File: src/rtl/multiword_add_sequencer_pkg.sv
// Shared definitions for the multi-word add sequencer: FSM encoding and counter sizing.
package multiword_add_sequencer_pkg;

  typedef enum logic [1:0] {
    StIdle = 2'd0,
    StRun  = 2'd1,
    StDone = 2'd2
  } state_e;

  // Word counter width; never narrower than one bit so WORDS=1 still has a counter.
  function automatic int unsigned cnt_width(input int unsigned words);
    int unsigned w;
    w = $clog2(words);
    return (w < 1) ? 1 : w;
  endfunction

endpackage

File: src/rtl/multiword_add_sequencer_word_adder_cin.sv
// One word of the sequenced add: operand add, then carry-in add, carries OR-ed.
module word_adder_cin #(
  parameter int unsigned NUMBITS = 8
) (
  input  logic [NUMBITS-1:0] a_i,
  input  logic [NUMBITS-1:0] b_i,
  input  logic               cin_i,
  output logic [NUMBITS-1:0] sum_o,
  output logic               cout_o
);

  logic [NUMBITS-1:0] s1;
  logic               c1;
  logic               c2;
  logic [NUMBITS-1:0] cin_ext;

  assign cin_ext = {{(NUMBITS - 1){1'b0}}, cin_i};

  ripple_carry_adder #(
    .NUMBITS (NUMBITS)
  ) u_op_add (
    .a_i        (a_i),
    .b_i        (b_i),
    .carryin_i  (1'b0),
    .sum_o      (s1),
    .carryout_o (c1)
  );

  ripple_carry_adder #(
    .NUMBITS (NUMBITS)
  ) u_cin_add (
    .a_i        (s1),
    .b_i        (cin_ext),
    .carryin_i  (1'b0),
    .sum_o      (sum_o),
    .carryout_o (c2)
  );

  // c1 and c2 are mutually exclusive, so OR is the exact carry.
  assign cout_o = c1 | c2;

endmodule

File: src/rtl/ripple_carry_adder.sv
// Plain NUMBITS-wide ripple-carry adder with carry in and carry out.
module ripple_carry_adder #(
  parameter int unsigned NUMBITS = 8
) (
  input  logic [NUMBITS-1:0] a_i,
  input  logic [NUMBITS-1:0] b_i,
  input  logic               carryin_i,
  output logic [NUMBITS-1:0] sum_o,
  output logic               carryout_o
);

  logic [NUMBITS:0] carry;

  // Full-adder chain, LSB first.
  always_comb begin
    carry    = '0;
    sum_o    = '0;
    carry[0] = carryin_i;
    for (int i = 0; i < int'(NUMBITS); i++) begin
      sum_o[i]     = a_i[i] ^ b_i[i] ^ carry[i];
      carry[i + 1] = (a_i[i] & b_i[i]) | (carry[i] & (a_i[i] ^ b_i[i]));
    end
  end

  assign carryout_o = carry[NUMBITS];

endmodule

File: src/rtl/multiword_add_sequencer.sv
// Adds two WORDS*NUMBITS operands one word per cycle through a shared NUMBITS adder.
module multiword_add_sequencer
  import multiword_add_sequencer_pkg::*;
#(
  parameter int unsigned NUMBITS = 8,
  parameter int unsigned WORDS   = 4
) (
  input  logic                       clk_i,
  input  logic                       reset_i,
  input  logic                       start_i,
  input  logic [WORDS*NUMBITS-1:0]   a_i,
  input  logic [WORDS*NUMBITS-1:0]   b_i,
  output logic                       busy_o,
  output logic                       done_o,
  output logic [WORDS*NUMBITS-1:0]   result_o,
  output logic                       carryout_o
);

  localparam int unsigned CntW = cnt_width(WORDS);
  localparam logic [CntW-1:0] LastCnt = CntW'(WORDS - 1);

  state_e state_q, state_d;
  logic [CntW-1:0]                   cnt_q, cnt_d;
  logic                              carry_q, carry_d;
  logic [WORDS-1:0][NUMBITS-1:0]     op_a_q, op_a_d;
  logic [WORDS-1:0][NUMBITS-1:0]     op_b_q, op_b_d;
  logic [WORDS-1:0][NUMBITS-1:0]     acc_q, acc_d;
  logic [WORDS*NUMBITS-1:0]          result_q, result_d;
  logic                              carryout_q, carryout_d;

  logic [NUMBITS-1:0]                word_sum;
  logic                              word_cout;
  logic                              accept;
  logic                              last_word;

  // Start is only honoured outside RUN; DONE accepts exactly like IDLE.
  assign accept    = start_i && (state_q != StRun);
  assign last_word = (cnt_q == LastCnt);

  word_adder_cin #(
    .NUMBITS (NUMBITS)
  ) u_word_adder (
    .a_i    (op_a_q[cnt_q]),
    .b_i    (op_b_q[cnt_q]),
    .cin_i  (carry_q),
    .sum_o  (word_sum),
    .cout_o (word_cout)
  );

  // FSM state register.
  always_ff @(posedge clk_i or posedge reset_i) begin
    if (reset_i) begin
      state_q <= StIdle;
    end else begin
      state_q <= state_d;
    end
  end

  // FSM next-state logic.
  always_comb begin
    state_d = state_q;
    unique case (state_q)
      StIdle:  state_d = accept ? StRun : StIdle;
      StRun:   state_d = last_word ? StDone : StRun;
      StDone:  state_d = accept ? StRun : StIdle;
      default: state_d = StIdle;
    endcase
  end

  // FSM outputs; decoded from state so reset clears them without waiting for a clock.
  always_comb begin
    busy_o = (state_q == StRun);
    done_o = (state_q == StDone);
  end

  // Datapath next-state: operand capture, per-word accumulate, final result latch.
  always_comb begin
    op_a_d     = op_a_q;
    op_b_d     = op_b_q;
    cnt_d      = cnt_q;
    carry_d    = carry_q;
    acc_d      = acc_q;
    result_d   = result_q;
    carryout_d = carryout_q;
    if (accept) begin
      op_a_d  = a_i;
      op_b_d  = b_i;
      cnt_d   = '0;
      carry_d = 1'b0;
    end else if (state_q == StRun) begin
      acc_d[cnt_q] = word_sum;
      carry_d      = word_cout;
      if (last_word) begin
        result_d   = acc_d;
        carryout_d = word_cout;
      end else begin
        cnt_d = cnt_q + 1'b1;
      end
    end
  end

  // Datapath registers.
  always_ff @(posedge clk_i or posedge reset_i) begin
    if (reset_i) begin
      op_a_q     <= '0;
      op_b_q     <= '0;
      cnt_q      <= '0;
      carry_q    <= 1'b0;
      acc_q      <= '0;
      result_q   <= '0;
      carryout_q <= 1'b0;
    end else begin
      op_a_q     <= op_a_d;
      op_b_q     <= op_b_d;
      cnt_q      <= cnt_d;
      carry_q    <= carry_d;
      acc_q      <= acc_d;
      result_q   <= result_d;
      carryout_q <= carryout_d;
    end
  end

  assign result_o   = result_q;
  assign carryout_o = carryout_q;

endmodule
File: config.mk
export PLATFORM = asap7
export DESIGN_NAME = multiword_add_sequencer
export DESIGN_NICKNAME = d
export VERILOG_FILES = /design/src/rtl/multiword_add_sequencer_pkg.sv /design/src/rtl/multiword_add_sequencer_word_adder_cin.sv /design/src/rtl/ripple_carry_adder.sv /design/src/rtl/multiword_add_sequencer.sv
export SDC_FILE = /design/constraint.sdc
export NUM_CORES = 1
export LEC_CHECK = 0
export BUFFER_PORTS_ARGS = -buffer_cell BUFx2_ASAP7_75t_R
export CAP_MARGIN = 5
export CORE_UTILIZATION = 45
export CORNER = TC
export DETAILED_ROUTE_END_ITERATION = 12
export HOLD_SLACK_MARGIN = 6.0
export PLACE_DENSITY_LB_ADDON = 0.12
export SYNTH_ARGS = -nofsm -noshare
export SYNTH_HDL_FRONTEND = slang
export SYNTH_SLANG_ARGS = --single-unit
export TNS_END_PERCENT = 5
File: constraint.sdc
# times in ps, capacitances in fF
create_clock -name clk_i -period 570 [get_ports clk_i]
set_clock_uncertainty 20 [all_clocks]
set_input_delay 57 -clock clk_i [delete_from_list [all_inputs] [get_ports clk_i]]
set_output_delay 57 -clock clk_i [all_outputs]
set_load 10 [all_outputs]
==> metrics.md, run 1 <==
| Metric | Value |
|---|---|
| Hpwl dp | `between 1 and 1.5 mm` |
| Flops & latches, synth | `126` |
| Drt pass-1 iters | `3` |
| Most common cell in the netlist | `DFFASRHQNx1` |
| Worst-Margin Slew | `227.5 ps` |
| CTS buffer count | `17` |
| Synth top area cells | `DFFASRHQNx1 49%, OA21x2 9.5%, NAND2x1 8.5%` |
| Pin count of the biggest net entering global routing | `91` |
| Failing checks | `negative setup slack` |
| Synthesized instance count | `636` |
| IO Port Bufs | `101` |
| MaxCap Viol Count | `0` |
| Ys async rst share | `100.0%` |
| Crit Path Max Fanout | `4` |
| M2 WL | `717 µm` |
| Rows | `54` |
| I/O pin count | `between 100 and 150` |
| Number of vias per cell | `6.115` |
| Status | `finished, violations left` |
| Core area | `213.4 µm²` |
| Upper clock frequency limit | `roughly 1.6 GHz` |
| Hold Vio Cnt, Final | `0` |
| Synth cell types | `33` |
| M3 WL post-DR | `1.019 mm` |
| Starting DRT DRC Count | `~100` |
| Root buf cell | `BUFx4` |
| Final worst slack | `-45.42 ps` |
| Final WL | `just under 2 mm` |
| Cell taking the most area after synthesis | `DFFASRHQNx1` |
| Placed cell area | `114.1 µm²` |
| Final min period | `slightly above 600 ps` |
| Die area | `279.1 µm²` |
| WL M4 | `132 µm` |
| WL per Instance | `roughly 1.7 µm` |
| Layout overhead on the synthesized area | `32.93%` |
| Critical Path AT | `~660 ps` |
| Post-Syn Area | `~100 µm²` |
| Hold Path Class | `primary input to async pin` |
| Final setup vio count | `10` |
| WP data required | `about 610 ps` |
| Number of global-route vias before repair | `about 6800` |
| Worst skew pair latency | `around 85 ps` |
| GPL Wtd Cong | `between 0.5 and 0.6` |
| Die width | `16.71 µm` |
| Post-route cell area | `129.4 µm²` |
| H-tree depth | `4` |
| Startpoint class of the critical path | `register` |
| Antenna-violating nets left | `0` |
| Final Max Tran Viols | `0` |
| First-pass GRT wire length | `3.143 mm` |
| # fillers | `1104` |
| Unrepaired setup endpoints after global routing | `true` |
| Max-slew headroom | `28.89%` |
| Post-CTS Setup Bufs | `0` |
| Register area share after synthesis | `49.09%` |
| Total track usage | `8.570%` |
| Reg clk slew, reported paths | `14 ps` |
| Die height | `16.71 µm` |
| Proportion of layout cells with a drive suffix above 1 | `48.01%` |
| Mean post-synth cell area | `0.1530 µm²` |
| Final worst path period share | `108.0%` |
| CTS sink cnt | `126` |
| CP Capture Type | `register` |
| Top cells by instance count after synthesis | `126 x DFFASRHQNx1, 94 x NAND2x1, 91 x OA21x2` |
| Vias post-DR | `6965` |
| Synth warnings | `1` |
| Area share of the largest cell type after synthesis | `around half` |
| DRC viols | `0` |
| Nets | `1092` |
| Worst Setup Path Type | `register to register` |
| # diodes | `0` |
| CTS tree | `built` |
| Post-synth top flop | `DFFASRHQNx1` |
| Clock Path Buffers | `2` |
| Initial Util | `45.61%` |
| GRT overflow | `0` |
-- critical path, stage by stage (launching register included) --
cell	delay [ps]
DFFASRHQNx1	63
BUFx3	27
AND2x4	21
AOI21x1	10
AND2x2	23
AO21x1	24
AND2x2	22
MAJx2	29
FAx1	21
INVx1	17
FAx1	24
INVx1	18
FAx1	23
INVx1	17
FAx1	22
INVx1	17
FAx1	33
FAx1	62
INVx1	22
AND4x2	47
OA31x2	32
-- logic make-up (layout without fill, tap and decap cells) --
| group | after synthesis | in the layout | share of synthesized area [%] |
|---|---|---|---|
| xor gates and xnor gates | 1 | 1 | 0.1648 |
| AOI/OAI and AO/OA | 200 | 200 | 25.16 |
| other | 1 | 126 | 0.04495 |
| DFF | 126 | 126 | 49.09 |
| and+or+nand+nor | 181 | 181 | 16.57 |
| buffers and inverters | 119 | 389 | 7.372 |
| adders and majority gates | 8 | 8 | 1.603 |
-- metrics by stage --
stage | hold WS [ps] | utilization [%] | instances | TNS, ps | worst slack, ps
after global routing | 5.868 | 60.63 | 1139 | -591.2 | -73.35
after detailed placement | 40.55 | 53.47 | 970 | -303.3 | -53.45
after global placement | 38.57 | 53.47 | 970 | -196.2 | -40.97
after CTS | 6.424 | 60.48 | 1135 | -288.0 | -49.02
final | 3.025 | 60.63 | 1139 | -262.1 | -45.42
after floorplan | 35.28 | - | 761 | -134.0 | -27.40
-- flip-flops by register name (all words and copies together) (netlist names) --
name / count
carry_q: 1
op_b_q: 32
acc_q: 24
state_q: 2
cnt_q: 2
carryout_o: 1
op_a_q: 32
result_o: 32
-- cell usage in the layout, fill, tap and decap left out, drive strengths merged --
master	Yosys	layout
BUF	49	312
DFFASRHQN	126	126
TIEHI	1	126
NAND2	94	94
OA21	91	91
INV	70	77
AO21	36	36
NOR2	29	29
AO31	24	24
AND2	19	19
OA211	15	15
AOI21	14	14
OR2	13	13
OAI21	11	11
OR3	10	10
FA	7	7
OR4	6	6
AND3	5	5
AND4	5	5
OA31	4	4
AO211	2	2
AOI211	1	1
XNOR2	1	1
AOI22	1	1
AO32	1	1
MAJ	1	1
-- per-layer routing --
layer	global-route usage, %	part of all wire, %
M7	0	0
M3	18.58	53
M2	18.31	37
M4	2.429	6.9
M6	0	0
M5	2.372	2.8
-- area by class of cell --
cell class,count,area (µm²),area share [%]
sequential,126,47.76,36.93
clock inverter,7,0.5686,0.4396
clock buffer,25,4.680,3.618
tie,126,5.511,4.261
multi-input combinational,390,42.47,32.83
tap,108,3.149,2.435
timing repair buffer,287,22.05,17.04
inverter,70,3.164,2.446
-- final timing paths --
| kind | from | end | slack, ps | cells past startpoint |
|---|---|---|---|---|
| worst max register to register | cnt_q[0]$_DFFE_PP0P_ | acc_q[23]$_DFFE_PP0P_ | -45 | 20 |
| worst min register to register | carryout_o$_DFFE_PP0P_ | carryout_o$_DFFE_PP0P_ | 40 | 1 |
| worst max-delay path | cnt_q[0]$_DFFE_PP0P_ | acc_q[23]$_DFFE_PP0P_ | -45 | 20 |
| min in group clk_i | b_i[4] | op_b_q[4]$_DFFE_PP0P_ | 8 | 4 |
| worst min-delay path | reset_i | result_o[7]$_DFFE_PP0P_ | 3 | 3 |
| max in group asynchronous | reset_i | op_b_q[10]$_DFFE_PP0P_ | 383 | 4 |
-- repair_timing --
action	in CTS	in global routing
setup endpoints to repair	10	14
endpoints found under the hold margin	111	4
pin swaps	5	3
gates resized for setup	1	1
hold buffers	133	4
Power of run 1 is left out: the tool's default activity adds up to more than one toggle a clock period on the data nets, which glitch-free logic cannot reach.
==> run 2: changes to the inputs <==
Settings changed: ABC_AREA set to 1.
==> run 2 against run 1 <==
- the flow still finishes with violations (negative setup slack)
- non-clock buffer count grew 16
- global-route usage grew 0.72 points
- hold slack gained 7.2 ps
- final cell count grew 2.1%
- utilization grew 1.2 points
==> metrics.md, run 2 <==
| Metric | Value |
|---|---|
| Die width | `16.48 µm (-1.4%)` |
| First-pass GRT wire length | `3.211 mm (+2.2%)` |
| Clock Path Buffers | `2 (unchanged)` |
| Number of vias per cell | `6.021 (-1.5%)` |
| Proportion of layout cells with a drive suffix above 1 | `40.68% (-7.3 points)` |
| Post-route core utilization | `61.79% (+1.2 points)` |
| Nets | `1118 (+2.4%)` |
| Adder-Cell Fraction of Synth Area | `1.655% (+0.051 points)` |
| Vias post-DR | `7003 (+0.55%)` |
| Worst Setup Path Type | `register to register` |
| Flops & latches, synth | `126 (unchanged)` |
| Most frequent cells in the layout | `271 x BUFx2, 126 x DFFASRHQNx1, 126 x TIEHIx1` |
| Initial Util | `45.70% (+0.094 points)` |
| Final setup vio count | `15 (+5)` |
| # diodes | `0 (unchanged)` |
| Die height | `16.48 µm (-1.4%)` |
| Antenna-violating nets left | `0 (unchanged)` |
| XOR/XNOR Fraction of Synth Area | `1.191% (+1.0 points)` |
| Number of global-route vias before repair | `6758 (-0.84%)` |
| Most common cell after layout, fill and taps aside | `BUFx2` |
| Synth cell types | `33 (unchanged)` |
| Busiest grt layer | `M2` |
| Worst skew pair latency | `86 ps (+2 ps)` |
| GRT overflow | `0 (unchanged)` |
| Area share of the largest cell type after synthesis | `50.66% (+1.6 points)` |
| CTS buffer count | `17 (unchanged)` |
| CP max stage cell | `DFFASRHQNx1` |
| Failing checks | `negative setup slack` |
| Top cells by instance count after synthesis | `126 x DFFASRHQNx1, 84 x INVx1, 81 x NOR2x1` |
| Layout overhead on the synthesized area | `35.21%` |
| Core area | `206.3 µm² (-3.3%)` |
| Setup_tns | `-224.2 ps (+37.91 ps)` |
| Post-synth top flop | `DFFASRHQNx1` |
| Dpl ws | `-32.80 ps (+20.64 ps)` |
| Rows | `53 (-1.9%)` |
| DRC viols | `0 (unchanged)` |
| I/O pin count | `102 (unchanged)` |
| Compound-gate portion of the synthesized area | `20.80% (-4.4 points)` |
| Post-synthesis simple-gate area fraction | `17.91% (+1.3 points)` |
| Hpwl dp | `1.344 mm (-1.9%)` |
| Pin count of the biggest net entering global routing | `65 (-29%)` |
| Max-slew headroom | `30.68% (+1.8 points)` |
| Cell mode on critical path | `FAx1` |
| Unrepaired setup endpoints after global routing | `true` |
| Cell taking the most area after synthesis | `DFFASRHQNx1` |
| Mean post-synth cell area | `0.1480 µm² (-3.3%)` |
| Post-Syn Area | `94.29 µm² (-3.1%)` |
| Final worst slack | `-29.39 ps (+16.03 ps)` |
| M2 GRT Util | `21.38% (+3.1 points)` |
| Starting DRT DRC Count | `116 (+14%)` |
| Synth warnings | `1 (unchanged)` |
| Crit Path Max Fanout | `9 (+5)` |
| Hold slack | `10.22 ps (+7.192 ps)` |
| Drt pass-1 iters | `4 (+1)` |
| Critical path, cell by cell | `BUFx6f -> INVx8 -> NOR2x1 -> OAI21x1 -> NAND2x2 -> AND2x4 -> MAJx2 -> FAx1 -> INVx1 -> FAx1 -> INVx1 -> FAx1 -> INVx1 -> FAx1 -> INVx1 -> FAx1 -> FAx1 -> INVx1 -> XOR2x2 -> AOI21x1 -> AOI21x1` |
| WP data required | `610 ps (-4 ps)` |
| Synth top area cells | `DFFASRHQNx1 51%, NOR2x1 7.5%, AO21x1 6.6%` |
| CP Capture Type | `register` |
| MaxCap Viol Count | `0 (unchanged)` |
| Reg clk slew, reported paths | `16 ps (+2 ps)` |
| Slowest stage delay, CP | `66 ps (+3 ps)` |
| Hold Vio Cnt, Final | `0 (unchanged)` |
| CTS sink cnt | `126 (unchanged)` |
| GPL Wtd Cong | `0.5703 (-1.0%)` |
| M4 GRT Util | `3.016% (+0.59 points)` |
| WL per Instance | `1.714 µm (+1.4%)` |
| CTS tree | `built` |
| Final Max Tran Viols | `0 (unchanged)` |
| Final worst path period share | `105.2% (-2.8 points)` |
| Hold Path Class | `primary input to register` |
| Most common cell in the netlist | `DFFASRHQNx1` |
| H-tree depth | `4 (unchanged)` |
| Worst-Margin Slew | `221.8 ps (-5.723 ps)` |
| Critical Path AT | `639 ps (-20 ps)` |
| Synthesized instance count | `637 (+0.16%)` |
| Largest family of logic cells by synthesized area | `compound AO/OA/AOI/OAI gates` |
| Final min period | `599.4 ps (-16.03 ps)` |
| Total track usage | `9.289% (+0.72 points)` |
| Ys async rst share | `100.0% (unchanged)` |
| Register area share after synthesis | `50.66% (+1.6 points)` |
| IO Port Bufs | `101 (unchanged)` |
| Startpoint class of the critical path | `register` |
| Status | `finished, violations left` |
| Final WL | `1.993 mm (+3.6%)` |
| GRT M3 Usage | `18.78% (+0.20 points)` |
| Die area | `271.4 µm² (-2.7%)` |
| Upper clock frequency limit | `1.668 GHz (+2.7%)` |
| Root buf cell | `BUFx4` |
## run 2: what timing repair did
action	4_1_cts	5_1_grt
hold buffers	145	25
gates resized for setup	1	0
setup buffers	3	0
endpoints found under the hold margin	126	34
setup endpoints to repair	15	16
pin swaps	5	0
## run 2: per-layer routing
layer / share of wire (%) / wire, µm
M2: 38 / 758
M3: 51 / 1014
M4: 7.8 / 156
M5: 3.2 / 63
M6: 0 / 0
M7: 0 / 0
## run 2: kinds of logic (layout without fill, tap and decap cells)
logic type	Yosys count	in the layout
buffers and inverters	127	422
flip-flops	126	126
XOR/XNOR	7	7
other	1	126
AND/OR/NAND/NOR	182	182
AO/OA/AOI/OAI	186	186
adder cells (fa/ha/maj)	8	8
## run 2: worst max-delay path: cells and delay by family, from the launching register on
family	cells	cell delay [ps]
compound gates	3	54
xor+xnor	1	48
fa+ha+maj	7	200
buf+inv	7	134
flops	1	66
simple gates	3	46
## run 2: cell type report
type	instances	area (µm²)
clock buffers	17	3.368
multi-input cells	383	39.37
clock inverters	15	1.414
inverters	87	4.010
tie cells	126	5.511
well taps	106	3.091
repair buffers	303	22.96
flip-flops and latches	126	47.76
fillers	1082	78.83
## run 2: worst paths after layout
| path | cells after the start | slack, ps | to | startpoint |
|---|---|---|---|---|
| max | 21 | -29 | result_o[23]$_DFFE_PP0P_ | cnt_q[0]$_DFFE_PP0P_ |
| min | 4 | 10 | op_b_q[31]$_DFFE_PP0P_ | b_i[31] |
| max reg2reg | 21 | -29 | result_o[23]$_DFFE_PP0P_ | cnt_q[0]$_DFFE_PP0P_ |
| min reg2reg | 1 | 38 | result_o[31]$_DFFE_PP0P_ | result_o[31]$_DFFE_PP0P_ |
| max in group asynchronous | 5 | 370 | op_a_q[14]$_DFFE_PP0P_ | reset_i |
| min in group asynchronous | 4 | 14 | result_o[16]$_DFFE_PP0P_ | reset_i |
## run 2: per-stage QoR
stage          instances  cell area [µm²]
2_1_floorplan        762            100.3
3_3_place_gp         958            110.0
3_5_place_dp         958            110.0
5_1_grt             1163            127.5
4_1_cts             1138            125.7
6_report            1163            127.5
Power of run 2 is left out for the same reason.
